[config.mk]
export PLATFORM = asap7
export DESIGN_NAME = node_ni
export DESIGN_NICKNAME = d
export VERILOG_FILES = /design/src/rtl/node_ni.sv
export SDC_FILE = /design/constraint.sdc
export NUM_CORES = 1
export LEC_CHECK = 0
export ABC_CLOCK_PERIOD_IN_PS = 725
export CORE_MARGIN = 1
export CORE_UTILIZATION = 30
export CORNER = WC
export DETAILED_ROUTE_END_ITERATION = 10
export DONT_BUFFER_PORTS = 1
export PLACE_DENSITY_LB_ADDON = 0.2
export SYNTH_ARGS = -nofsm -noshare
export SYNTH_HDL_FRONTEND = slang
export SYNTH_SLANG_ARGS = --single-unit
[constraint.sdc]
# times in ps, capacitances in fF
create_clock -name clk -period 725 [get_ports clk]
set_input_delay 72.5 -clock clk [delete_from_list [all_inputs] [get_ports clk]]
set_output_delay 72.5 -clock clk [all_outputs]
set_load 10 [all_outputs]
[src/rtl/node_ni.sv]
// Network interface joining a processing element to the local router port:
// credit-based injection, ejection buffering with credit return, and local loopback.
module node_ni #(
   parameter int DATA_W      = 16,
   parameter int INJ_DEPTH   = 4,
   parameter int EJ_DEPTH    = 4,
   parameter int RTR_CREDITS = 4,
   parameter int LOOPBACK    = 1,
   parameter int CNT_W       = 16,
   localparam int FLIT_W     = DATA_W + 4
) (
   input  logic              clk,
   input  logic              rst,
   input  logic [1:0]        my_cluster,
   input  logic [1:0]        my_local,
   input  logic [DATA_W-1:0] pe_data_in,
   input  logic [1:0]        pe_dst_cluster,
   input  logic [1:0]        pe_dst_local,
   input  logic              pe_valid,
   output logic              pe_ready,
   output logic [FLIT_W-1:0] inj_flit,
   output logic              inj_valid,
   input  logic              inj_credit,
   input  logic [FLIT_W-1:0] ej_flit,
   input  logic              ej_valid,
   output logic              ej_credit,
   output logic [DATA_W-1:0] pe_data_out,
   output logic              pe_out_valid,
   input  logic              pe_out_ready,
   output logic [CNT_W-1:0]  sent_cnt,
   output logic [CNT_W-1:0]  recv_cnt,
   output logic [2:0]        err
);

   localparam int INJ_AW = $clog2(INJ_DEPTH);
   localparam int INJ_CW = $clog2(INJ_DEPTH + 1);
   localparam int EJ_AW  = $clog2(EJ_DEPTH);
   localparam int EJ_CW  = $clog2(EJ_DEPTH + 1);
   localparam int CR_W   = $clog2(RTR_CREDITS + 1);
   localparam int SUM_W  = EJ_CW + 1;

   logic [FLIT_W-1:0] inj_mem_q [INJ_DEPTH];
   logic [FLIT_W-1:0] ej_mem_q  [EJ_DEPTH];
   logic              ej_net_q  [EJ_DEPTH];

   logic [INJ_AW-1:0] inj_wr_q, inj_wr_d, inj_rd_q, inj_rd_d;
   logic [INJ_CW-1:0] inj_cnt_q, inj_cnt_d;
   logic [EJ_AW-1:0]  ej_wr_q, ej_wr_d, ej_rd_q, ej_rd_d;
   logic [EJ_CW-1:0]  ej_cnt_q, ej_cnt_d;
   logic [EJ_CW-1:0]  held_q, held_d;
   logic [CR_W-1:0]   credits_q, credits_d;
   logic [FLIT_W-1:0] inj_flit_q, inj_flit_d;
   logic              inj_valid_q, inj_valid_d;
   logic              ej_credit_q, ej_credit_d;
   logic [CNT_W-1:0]  sent_q, sent_d, recv_q, recv_d;
   logic [2:0]        err_q, err_d;

   logic [3:0]        own_addr;
   logic [FLIT_W-1:0] inj_head;
   logic              inj_empty, ej_full, ej_empty;
   logic              push, is_cand, send, net_wr, loop_mv, inj_pop, ej_wr, pop, room;
   logic [FLIT_W-1:0] ej_wr_flit;

   always_comb begin
      own_addr   = {my_cluster, my_local};
      inj_head   = inj_mem_q[inj_rd_q];
      inj_empty  = (inj_cnt_q == '0);
      ej_empty   = (ej_cnt_q == '0);
      ej_full    = (ej_cnt_q == EJ_CW'(EJ_DEPTH));
      push       = pe_valid && (inj_cnt_q != INJ_CW'(INJ_DEPTH));
      is_cand    = (LOOPBACK != 0) && !inj_empty && (inj_head[FLIT_W-1 -: 4] == own_addr);
      send       = !inj_empty && !is_cand && (credits_q != '0);
      // Slots the router may still fill are reserved; loopback only uses the rest.
      room       = (SUM_W'(ej_cnt_q) + SUM_W'(held_q)) < SUM_W'(EJ_DEPTH);
      net_wr     = ej_valid && !ej_full;
      loop_mv    = is_cand && !ej_valid && room;
      inj_pop    = send || loop_mv;
      ej_wr      = net_wr || loop_mv;
      ej_wr_flit = ej_valid ? ej_flit : inj_head;
      pop        = !ej_empty && pe_out_ready;
   end

   always_comb begin
      inj_wr_d    = push ? inj_wr_q + INJ_AW'(1) : inj_wr_q;
      inj_rd_d    = inj_pop ? inj_rd_q + INJ_AW'(1) : inj_rd_q;
      inj_cnt_d   = inj_cnt_q;
      if (push && !inj_pop) inj_cnt_d = inj_cnt_q + INJ_CW'(1);
      else if (!push && inj_pop) inj_cnt_d = inj_cnt_q - INJ_CW'(1);

      ej_wr_d     = ej_wr ? ej_wr_q + EJ_AW'(1) : ej_wr_q;
      ej_rd_d     = pop ? ej_rd_q + EJ_AW'(1) : ej_rd_q;
      ej_cnt_d    = ej_cnt_q;
      if (ej_wr && !pop) ej_cnt_d = ej_cnt_q + EJ_CW'(1);
      else if (!ej_wr && pop) ej_cnt_d = ej_cnt_q - EJ_CW'(1);

      inj_flit_d  = send ? inj_head : inj_flit_q;
      inj_valid_d = send;
      ej_credit_d = pop && ej_net_q[ej_rd_q];
      sent_d      = send ? sent_q + CNT_W'(1) : sent_q;
      recv_d      = pop ? recv_q + CNT_W'(1) : recv_q;
      err_d       = err_q;

      credits_d   = credits_q;
      if (inj_credit && !send) begin
         if (credits_q == CR_W'(RTR_CREDITS)) err_d[0] = 1'b1;
         else credits_d = credits_q + CR_W'(1);
      end else if (!inj_credit && send) begin
         credits_d = credits_q - CR_W'(1);
      end

      held_d = held_q;
      if (ej_credit_q && !ej_valid && held_q != EJ_CW'(EJ_DEPTH)) held_d = held_q + EJ_CW'(1);
      else if (!ej_credit_q && ej_valid && held_q != '0) held_d = held_q - EJ_CW'(1);

      if (ej_valid && ej_full) err_d[1] = 1'b1;
      if (ej_valid && ej_flit[FLIT_W-1 -: 4] != own_addr) err_d[2] = 1'b1;
   end

   // FIFO storage carries no reset; occupancy counters alone define validity.
   always_ff @(posedge clk) begin
      if (push) inj_mem_q[inj_wr_q] <= {pe_dst_cluster, pe_dst_local, pe_data_in};
      if (ej_wr) begin
         ej_mem_q[ej_wr_q] <= ej_wr_flit;
         ej_net_q[ej_wr_q] <= net_wr;
      end
   end

   always_ff @(posedge clk or posedge rst) begin
      if (rst) begin
         inj_wr_q    <= '0;
         inj_rd_q    <= '0;
         inj_cnt_q   <= '0;
         ej_wr_q     <= '0;
         ej_rd_q     <= '0;
         ej_cnt_q    <= '0;
         held_q      <= EJ_CW'(EJ_DEPTH);
         credits_q   <= CR_W'(RTR_CREDITS);
         inj_flit_q  <= '0;
         inj_valid_q <= 1'b0;
         ej_credit_q <= 1'b0;
         sent_q      <= '0;
         recv_q      <= '0;
         err_q       <= '0;
      end else begin
         inj_wr_q    <= inj_wr_d;
         inj_rd_q    <= inj_rd_d;
         inj_cnt_q   <= inj_cnt_d;
         ej_wr_q     <= ej_wr_d;
         ej_rd_q     <= ej_rd_d;
         ej_cnt_q    <= ej_cnt_d;
         held_q      <= held_d;
         credits_q   <= credits_d;
         inj_flit_q  <= inj_flit_d;
         inj_valid_q <= inj_valid_d;
         ej_credit_q <= ej_credit_d;
         sent_q      <= sent_d;
         recv_q      <= recv_d;
         err_q       <= err_d;
      end
   end

   always_comb begin
      pe_ready     = (inj_cnt_q != INJ_CW'(INJ_DEPTH));
      inj_flit     = inj_flit_q;
      inj_valid    = inj_valid_q;
      ej_credit    = ej_credit_q;
      pe_out_valid = !ej_empty;
      pe_data_out  = ej_empty ? '0 : ej_mem_q[ej_rd_q][DATA_W-1:0];
      sent_cnt     = sent_q;
      recv_cnt     = recv_q;
      err          = err_q;
   end

endmodule

# After elaboration in Yosys (flattened, before gate mapping)
# Memories as Yosys holds them, arrays and structs flattened.
# Index checks and enable logic that the tools add are counted.
# op_classes
n_addsub,15
n_lt_le_gt_ge,1
n_eq_ne,7
muxes,15
reduce_logical,45
# ops
op,count
$add 16x1->16 const B,2
$mux 3,9
$logic_and 1x1->1,21
$mux 20,1
$mux 16,1
$add 3x1->3 const B,4
$logic_not 1->1,12
$sub 3x1->3 const B,4
$add 2x1->2 const B,4
$reduce_bool 2->1,4
$eq 3x3->1 const B,2
$logic_not 3->1,2
$ne 3x3->1 const B,2
$reduce_bool 3->1,2
$add 3x3->4,1
$eq 4x4->1,1
$lt 4x3->1 const B,1
$mux 1,4
$ne 4x4->1,1
$reduce_and 2->1,2
$logic_or 1x1->1,2
$ne 2x2->1 const B,1
# word_totals
ff_bits,77
mem_bits_rw,164
input_bits,50
output_inout_bits,75
elab_cells,102
mem_count,3
# memory_table
name,depth,word_bits,read_ports,rd_clocked_by_memory_dff,write_ports,line,source
ej_mem_q,4,20,1,0,1,43,logic [FLIT_W-1:0] ej_mem_q [EJ_DEPTH];
inj_mem_q,4,20,1,0,1,42,logic [FLIT_W-1:0] inj_mem_q [INJ_DEPTH];
ej_net_q,4,1,1,0,1,44,logic ej_net_q [EJ_DEPTH];

# Longest topological paths before layout
# Gate-level depths: netlist of run 1.
# logic_depth
word_depth,10
depth_mapped,14
depth_no_buf,11

# Worst setup path after synthesis of run 1
# OpenSTA, ideal clock, no wires.
# synth_path
kind,flip-flop to flip-flop
start,register inj_rd_q[0]
end,register ej_cnt_q[2]
setup_ps,34.4
t_arrival_ps,603.6
t_required_ps,690.6
path_slack_ps,87.0
path_stages_with_launch,15
n_path_buf,3
path_cell_list,DFFASRHQNx1 BUFx6f INVx2 BUFx3 AO211x2 AO21x1 AO22x1 OA31x2 BUFx3 NOR2x1 FAx1 INVx1 AND3x1 AO21x1 XNOR2x2
# synth_via
elab_chain_cells,9
word_cells_on_any_way,11
classes_between,eq/ne: 1; mux: 1; reduce/logical: 8; memory: 1
# synth_lines
item,line,source
from (decl),46,"logic [INJ_AW-1:0] inj_wr_q, inj_wr_d, inj_rd_q, inj_rd_d;"
from (signal assigned),146,inj_rd_q <= inj_rd_d;
$mem_v2 4x20 (*),--,
$eq 4x4->1 (*),71,is_cand = (LOOPBACK != 0) && !inj_empty && (inj_head[FLIT_W-1 -: 4] == own_addr);
$logic_and 1x1->1 (*),71,
$logic_and 1x1->1 (*) (2 in a row),76,loop_mv = is_cand && !ej_valid && room;
$logic_or 1x1->1 (*),78,ej_wr = net_wr || loop_mv;
$logic_not 1->1,94,else if (!ej_wr && pop) ej_cnt_d = ej_cnt_q - EJ_CW'(1);
$logic_and 1x1->1,94,
$reduce_bool 2->1 (no source line),--,
to (signal assigned),150,ej_cnt_q <= ej_cnt_d;
to (decl),49,"logic [EJ_CW-1:0] ej_cnt_q, ej_cnt_d;"
# Every way passes the cells marked *; elsewhere a longest branch is shown, timed or not.
# A chain may end at the register's enable or synchronous reset.

# Worst setup path after layout of run 1
# Ends and elaborated chain as after synthesis.

==> flow_metrics.tcl, run 1 <==
set metrics [dict create \
    nFillCells 2495 \
    die_area_sq_um 616.2 \
    layout_commonest_cell "AO21x1" \
    endpoint "ej_cnt_q[2]" \
    grt_pass1_vias 8757 \
    postSynthAreaPerCell_sq_um 0.1353 \
    finalNetCount 1344 \
    min_period_ps 661.7 \
    drtAntennaViolNets 0 \
    startpoint_type "flop" \
    ys_dominant_reg_cell "DFFHQNx1" \
    first_pass_iters 4 \
    startpoint "inj_rd_q[0]" \
    grt_start_max_net_pins 51 \
    synthDistinctLibCells 36 \
    ir_drop_uv 2098 \
    globalplace.congestion 0.5388 \
    cts_max_level 1 \
    critPathKind "flop to flop" \
    die_h_um 24.82 \
    p_per_area_mw_per_mm2 10660 \
    max_freq_mhz 1511 \
    max_stage_delay_ps 130 \
    grt_pass1_wl_mm 4.987 \
    maxCapViolations 0 \
    hpwl_mm 2.284 \
    pin_count 125 \
    slowest_stage "DFFASRHQNx1" \
    core_area_sq_um 516.8 \
    numCtsBuffers 16 \
    drive_gt1_frac 0.2896 \
    final_hold_viol_count 0 \
    synthesis.area_sq_um 156.3 \
    syn_inst 1155 \
    most-common-layout-cells "AO21x1 (178), NOR2x1 (159), DFFHQNx1 (148)" \
    wl_mm 3.304 \
    rows 84 \
    fin_crit_sh 0.9128 \
    portBuffers 0 \
    cts_tree "built" \
    slew_violations 0 \
    worst_pin_slew_ps 247.3 \
    p_leak_uw 1.752 \
    crit_chain "BUFx2, NAND2x1, OA211x2, OR3x1, AO22x1, OA31x2, NOR2x1, FAx1, INVx1, AND3x1, AO21x1, XNOR2x2" \
    syn_to_final_growth_pct 11.16 \
    path_clk_slew_ps 21 \
    antenna_cells 0 \
    clk-insertion-delay-late_ps 122 \
    arrival_ps 750 \
    min_path_type "primary input to flop" \
    end_kind "flop" \
    layout.cells.non_filler 1470 \
    cp_max_fo 8 \
    clock-sinks 225 \
    overflow 0 \
    synth-async-reset-ratio 0.3422 \
    rrSetupSlack_ps 63 \
    dp.cells 1362 \
    synth_warnings 1 \
    ys_seq_elements 225 \
    r2r-end "ej_cnt_q[2]" \
    seqCellArea_sq_um 72.35 \
    clock_path_buffers 3 \
    stdcell_area_sq_um 173.7 \
    root_buffer "BUFx8" \
    tns_ps 0 \
    routedWlPerCell_um 2.248 \
    ctsResizeCount 0 \
    die_w_um 24.82 \
    crit_required_ps 814 \
    rsz0062_at_grt "false" \
    dpl_cell_area_sq_um 162.0 \
    multiInputGateArea_sq_um 72.74 \
    outcome "completed" \
    setup_viol 0 \
    grt_usage 0.06363 \
    r2r_cells 12 \
    start_util 0.3024 \
    yosysSeqAreaShare 0.4629 \
    slew_headroom 0.2273 \
    r2r_start "inj_rd_q[0]" \
    routed_via_density 6.616 \
    drtIter0Drc 234 \
    vias 9726 \
    total_power_uw 1852 \
    skew_ps 11.45 \
    remaining_drc_errors 0 \
]
-- routing by layer --
metal,GRT usage,routed length (um),vias up
M7,0,0,-
M5,0.01654,124,0
M1,-,-,3937
M6,0,0,0
M2,0.1562,1504,5382
M4,0.01686,179,117
M3,0.1215,1495,290
-- logic make-up (layout without fill, tap and decap cells) --
group	count (synthesis)	in the layout	synth area share
buf+inv	201	272	0.07137
fa+ha+maj	2	2	0.002146
simple gates	350	350	0.2046
xor+xnor	44	44	0.04525
flops	225	225	0.4629
compound gates	332	332	0.2135
other cells	1	77	0.0002799
-- report_power, final --
group          internal [uW]  switching, uW  total (uW)
Sequential               537            111         649
Clock                    123            106         230
Combinational            431            541         973
-- worst min path at each step --
stage,depth (start not counted),start,to
finish,2,ej_valid,err[1]
global route,2,ej_valid,err[1]
CTS,2,ej_flit[7],ej_mem_q[2][7]
detailed placement,1,pe_data_in[1],inj_mem_q[1][1]
global placement,1,pe_data_in[1],inj_mem_q[0][1]
floorplan,1,pe_data_in[0],inj_mem_q[0][0]
-- area by class of cell --
type,instances,area share
tie,77,0.01939
sequential,225,0.4164
timing repair buffer,111,0.04943
clock buffer,22,0.03147
multi-input combinational,728,0.4187
inverter,134,0.03407
clock inverter,5,0.002266
tap,168,0.02820
-- registers in the layout, summed over array words and instances, names as in the netlist, 3 cells and up --
signal,cells
credits_q,3
sent_cnt,16
held_q,3
inj_mem_q,80
ej_cnt_q,3
ej_net_q,4
recv_cnt,16
err,3
inj_cnt_q,3
inj_flit,20
ej_mem_q,64
-- critical path: cells and delay by family, from the launching register on --
family          cells  cell delay, ps
simple gates        4             113
xor+xnor            1              43
buf+inv             2              85
compound gates      4             211
flops               1             130
fa+ha+maj           1              45
-- Yosys cell counts, drive strengths merged (11+ instances only) --
library cell | instances | area [sq um]
AO21 | 178 | 15.57
OAI21 | 28 | 3.266
XNOR2 | 38 | 6.109
OA211 | 55 | 6.415
INV | 134 | 5.876
BUF | 67 | 5.278
NOR2 | 159 | 13.91
NAND2 | 67 | 5.861
AND3 | 14 | 1.225
OR3 | 17 | 1.487
DFFASRHQN | 77 | 29.19
AND2 | 18 | 1.575
OR2 | 51 | 4.461
DFFHQN | 148 | 43.16
OR4 | 11 | 1.123
OA21 | 60 | 6.124
-- what timing repair did --
action / CTS / global route
hold buffers: 78 / 3
endpoints found under the hold margin: 182 / 7
setup buffers: 0 / 0
-- through the flow --
step | setup WS (ps) | utilization | hold slack, ps
after floorplan | 86.99 | - | 85.23
after global placement | 73.04 | 0.3134 | 85.59
after detailed placement | 71.32 | 0.3134 | 85.80
after CTS | 64.52 | 0.3357 | 0.03858
after global routing | 45.50 | 0.3361 | 1.477
final | 63.25 | 0.3361 | 4.765
(Power assumes the default switching activity.)
==> run 2, diff against run 1 <==
ABC_CLOCK_PERIOD_IN_PS = 790   (was 725)
clock period = 790 ps   (was 725 ps; I/O delays follow)
==> run 2 against run 1 <==
Effect of this change: power fell by 8.1%; critical path depth did not move; final area fell by 0.61%; clock skew fell by 1.2 ps; critical path type unchanged; highest routed layer unchanged; core utilization fell by 0.21 points; largest cell class unchanged; sequential cell count did not move.
==> flow_metrics.tcl, run 2 (same netlist as run 1, synthesis figures left out) <==
set metrics [dict create \
    outcome "completed" \
    p_leak_uw 1.738 \
    root_buffer "BUFx8" \
    slowest_stage "OA31x2" \
    m4_length_um 192 \
    slew_violations 0 \
    routed_via_density 6.615 \
    layout_commonest_cell "AO21x1" \
    min_path_type "primary input to flop" \
    max_freq_mhz 1448 \
    die_area_sq_um 616.2 \
    slew_headroom 0.2408 \
    first_pass_iters 4 \
    regMostFlops "inj_mem_q" \
    syn_to_final_growth_pct 10.48 \
    skew_ps 10.24 \
    path_clk_slew_ps 22 \
    antenna_cells 0 \
    gr-usage-m3 0.1213 \
    largest_reg_flops 80 \
    busiest_layer "M2" \
    m2_usage 0.1534 \
    endpoint "ej_cnt_q[2]" \
    pin_count 125 \
    nFillCells 2513 \
    post-cts-setup-buffer-count 0 \
    clock-sinks 225 \
    clock_path_buffers 3 \
    max_stage_delay_ps 96 \
    clk-insertion-delay-late_ps 121 \
    wl_m3_mm 1.473 \
    cts_max_level 1 \
    remaining_drc_errors 0 \
    final_hold_viol_count 0 \
    grt_pass1_wl_mm 4.990 \
    finalNetCount 1324 \
    most-common-layout-cells "AO21x1 (178), NOR2x1 (159), DFFHQNx1 (148)" \
    p_per_area_mw_per_mm2 9857 \
    drtAntennaViolNets 0 \
    intPower_uw 1007 \
    rrSetupSlack_ps 99 \
    portBuffers 0 \
    cp_max_fo 25 \
    setup_viol 0 \
    ctsResizeCount 0 \
    core_area_sq_um 516.8 \
    grt_start_max_net_pins 71 \
    globalplace.congestion 0.5319 \
    min_period_ps 690.5 \
    startpoint_type "flop" \
    cts_tree "built" \
    rows 84 \
    routedWlPerCell_um 2.274 \
    r2r_start "inj_rd_q[0]" \
    cts_hold_buf 65 \
    rsz0062_at_grt "false" \
    grt_usage 0.06366 \
    switching_share 0.4072 \
    tns_ps 0 \
    drive_gt1_frac 0.2785 \
    end_kind "flop" \
    grt_pass1_vias 8854 \
    crit_required_ps 878 \
    fin_crit_sh 0.8741 \
    die_h_um 24.82 \
    m2_length_mm 1.487 \
    r2r_cells 12 \
    overflow 0 \
    critPathKind "flop to flop" \
    crit_chain "BUFx3, INVx2, AO211x2, AO21x1, AO22x1, OA31x2, NOR2x1, FAx1, INVx1, AND3x1, AO21x1, XNOR2x2" \
    start_util 0.3024 \
    hold-path-cell-count 2 \
    wl_mm 3.298 \
    worst_pin_slew_ps 242.9 \
    p_switching_uw 693.1 \
    die_w_um 24.82 \
    maxCapViolations 0 \
    power_frac_comb 0.523 \
    hold_slack_ps 6.000 \
    clock_power_share 0.129 \
    power_frac_seq 0.348 \
    hpwl_mm 2.256 \
    drtIter0Drc 236 \
    cpMostUsedCell "AO21x1" \
    vias 9592 \
    numCtsBuffers 16 \
    gr-usage-m4 0.01824 \
    startpoint "inj_rd_q[0]" \
    ir_drop_uv 2057 \
    r2r-end "ej_cnt_q[2]" \
    arrival_ps 778 \
]
## run 2: cell count changes in the layout (fill, tap and decap cells not counted), sizes merged
cell     delta
BUF        -17
CKINVDC     +1
INV         -4
## run 2: metal layers
metal / share of wire / up-vias
M1: - / 3897
M2: 0.45 / 5306
M3: 0.45 / 270
M4: 0.058 / 119
M5: 0.044 / 0
M6: 0 / 0
M7: 0 / -
## run 2: worst min-delay path by stage
stage	endpoint	slack (ps)	from
after global routing	ej_mem_q[3][15]	0.2	ej_flit[15]
after detailed placement	inj_mem_q[1][6]	92	pe_data_in[6]
after CTS	ej_mem_q[3][9]	1	ej_flit[9]
after floorplan	inj_mem_q[0][0]	92	pe_data_in[0]
after global placement	inj_mem_q[0][11]	92	pe_data_in[11]
final	err[1]	6	ej_valid
## run 2: cell type report
type,instances,area [sq um],area share
Clock buffer,25,5.905,0.03420
Clock inverter,2,0.4228,0.002449
Inverter,134,5.919,0.03428
Multi-Input combinational cell,728,72.74,0.4213
Sequential cell,225,72.35,0.4190
Tap cell,168,4.899,0.02837
Tie cell,77,3.368,0.01951
Timing Repair Buffer,91,7.057,0.04087
## run 2: power groups by stage
stage                     clock, uW  combinational, uW  sequential, uW
after floorplan                   0                816             588
after global placement            0                877             601
after detailed placement          0                880             600
after CTS                       225                901             593
after global routing            232                939             602
final                           220                890             592
## run 2: metrics by stage
step	area, sq um	cells	power (uW)	util	setup slack, ps
floorplan	159.6	1231	1404	-	152.0
global placement	161.4	1355	1477	0.3122	112.4
detailed placement	161.4	1355	1480	0.3122	111.4
CTS	172.4	1447	1720	0.3336	105.8
global route	172.7	1450	1773	0.3341	76.04
finish	172.7	1450	1702	0.3341	99.49
## run 2: critical path: cells and delay by family (launching register included)
family | cells | cell delay (ps)
AO/OA/AOI/OAI | 5 | 270
XOR/XNOR | 1 | 43
adder cells (fa/ha/maj) | 1 | 45
buffers and inverters | 3 | 133
flip-flops | 1 | 86
AND/OR/NAND/NOR | 2 | 69
==> run 3, diff against run 2 <==
CORE_UTILIZATION = 45   (was 30)
SKIP_CTS_REPAIR_TIMING = 1   (was default)
==> run 3 against run 2 <==
Effect of this change: cell count is 3.0% higher; worst setup slack worse by 12 ps; clock skew rose by 1.8 ps; wire length shrank 9.1%; sequential power grew 0.7%; register-to-register slack lost 12 ps; first-iteration DRC count fell by 26%; largest power group unchanged.
==> flow_metrics.tcl, run 3 (same netlist as run 1, synthesis figures left out) <==
set metrics [dict create \
    ir_drop_uv 2818 \
    clock_path_buffers 3 \
    clock-sinks 225 \
    numCtsBuffers 29 \
    regMostFlops "inj_mem_q" \
    arrival_ps 818 \
    max_freq_mhz 1424 \
    crit_required_ps 906 \
    drive_gt1_frac 0.3166 \
    layout_commonest_cell "AO21x1" \
    rrSetupSlack_ps 88 \
    worst_pin_slew_ps 234.3 \
    path_clk_slew_ps 23 \
    grt_pass1_wl_mm 4.513 \
    drtAntennaViolNets 0 \
    routedWlPerCell_um 2.006 \
    remaining_drc_errors 0 \
    critPathKind "flop to flop" \
    vias 10010 \
    root_buffer "BUFx4" \
    rows 68 \
    min_period_ps 702.2 \
    grt_usage 0.08036 \
    drtIter0Drc 174 \
    grt_pass1_vias 8548 \
    end_kind "flop" \
    pin_count 125 \
    first_pass_iters 4 \
    portBuffers 0 \
    p_leak_uw 1.771 \
    rsz0062_at_grt "false" \
    cp_max_fo 13 \
    syn_to_final_growth_pct 12.45 \
    final_hold_viol_count 0 \
    overflow 0 \
    timing.final.ws_setup_ps 87.80 \
    slew_violations 0 \
    maxCapViolations 0 \
    antenna_cells 0 \
    min_path_type "primary input to flop" \
    startpoint_type "flop" \
    fin_crit_sh 0.8889 \
    die_w_um 20.64 \
    die_area_sq_um 425.8 \
    wl_mm 2.997 \
    cts_max_level 1 \
    largest_reg_flops 80 \
    dp_slack_ps 97.02 \
    cts_tree "built" \
    clk-insertion-delay-late_ps 146 \
    die_h_um 20.64 \
    p_per_area_mw_per_mm2 9611 \
    skew_ps 11.99 \
    finalNetCount 1393 \
    setup_viol 0 \
    most-common-layout-cells "AO21x1 (178), NOR2x1 (159), DFFHQNx1 (148)" \
    start_util 0.4582 \
    slew_headroom 0.2677 \
    hpwl_mm 1.988 \
    core_area_sq_um 341.1 \
    tns_ps 0 \
    grt_start_max_net_pins 61 \
    globalplace.congestion 0.5430 \
    outcome "completed" \
    routed_via_density 6.701 \
]
-- run 3: path summary, 6_finish.rpt --
check	from	depth (start not counted)	endpoint
max	inj_rd_q[0]	12	ej_cnt_q[2]
min	ej_flit[15]	3	ej_mem_q[3][15]
max reg2reg	inj_rd_q[0]	12	ej_cnt_q[2]
min reg2reg	inj_flit[17]	2	inj_flit[17]
max in group asynchronous	rst	5	inj_wr_q[1]
min in group asynchronous	rst	5	credits_q[2]
-- run 3: stage by stage --
stage | util | total power [uW] | area [sq um] | std cells | hold WS (ps)
finish | 0.5153 | 1689 | 175.7 | 1494 | 8.221
global route | 0.5153 | 1755 | 175.7 | 1494 | -0.07186
CTS | 0.4885 | 1669 | 166.6 | 1370 | -67.45
detailed placement | 0.4703 | 1471 | 160.4 | 1323 | 91.91
global placement | 0.4703 | 1466 | 160.4 | 1323 | 91.92
floorplan | - | 1404 | 159.6 | 1231 | 91.73
-- run 3: cell type report --
class,instances,area (sq um)
Tie cell,77,3.368
Sequential cell,225,72.35
Clock buffer,41,5.861
Tap cell,136,3.966
Timing Repair Buffer,147,11.21
Clock inverter,6,0.3499
Fill cell,1788,165.3
Multi-Input combinational cell,728,72.74
Inverter,134,5.905
-- run 3: power by group --
part           leakage, uW  switching, uW  total [uW]  internal, uW
logic                 1.03            493         893           399
registers            0.636            103         596           493
clock network        0.109           91.3         199           108
-- run 3: worst max-delay path: stages (launching register included) --
cell	delay, ps
DFFASRHQNx1	148
BUFx2	66
NAND2x1	15
OA211x2	60
OAI21x1	19
AO22x1	49
OA31x2	93
NOR2x1	43
FAx1	47
INVx1	23
AND3x1	26
AO21x1	35
XNOR2x2	44
-- run 3: metal layers --
metal | routed length [um] | vias to the layer above | global-route usage
M3 | 1433 | 402 | 0.1542
M6 | 2 | 0 | 0
M4 | 196 | 129 | 0.02396
M7 | 0 | - | 0
M2 | 1255 | 5435 | 0.1910
M5 | 109 | 3 | 0.02525
M1 | - | 4042 | -
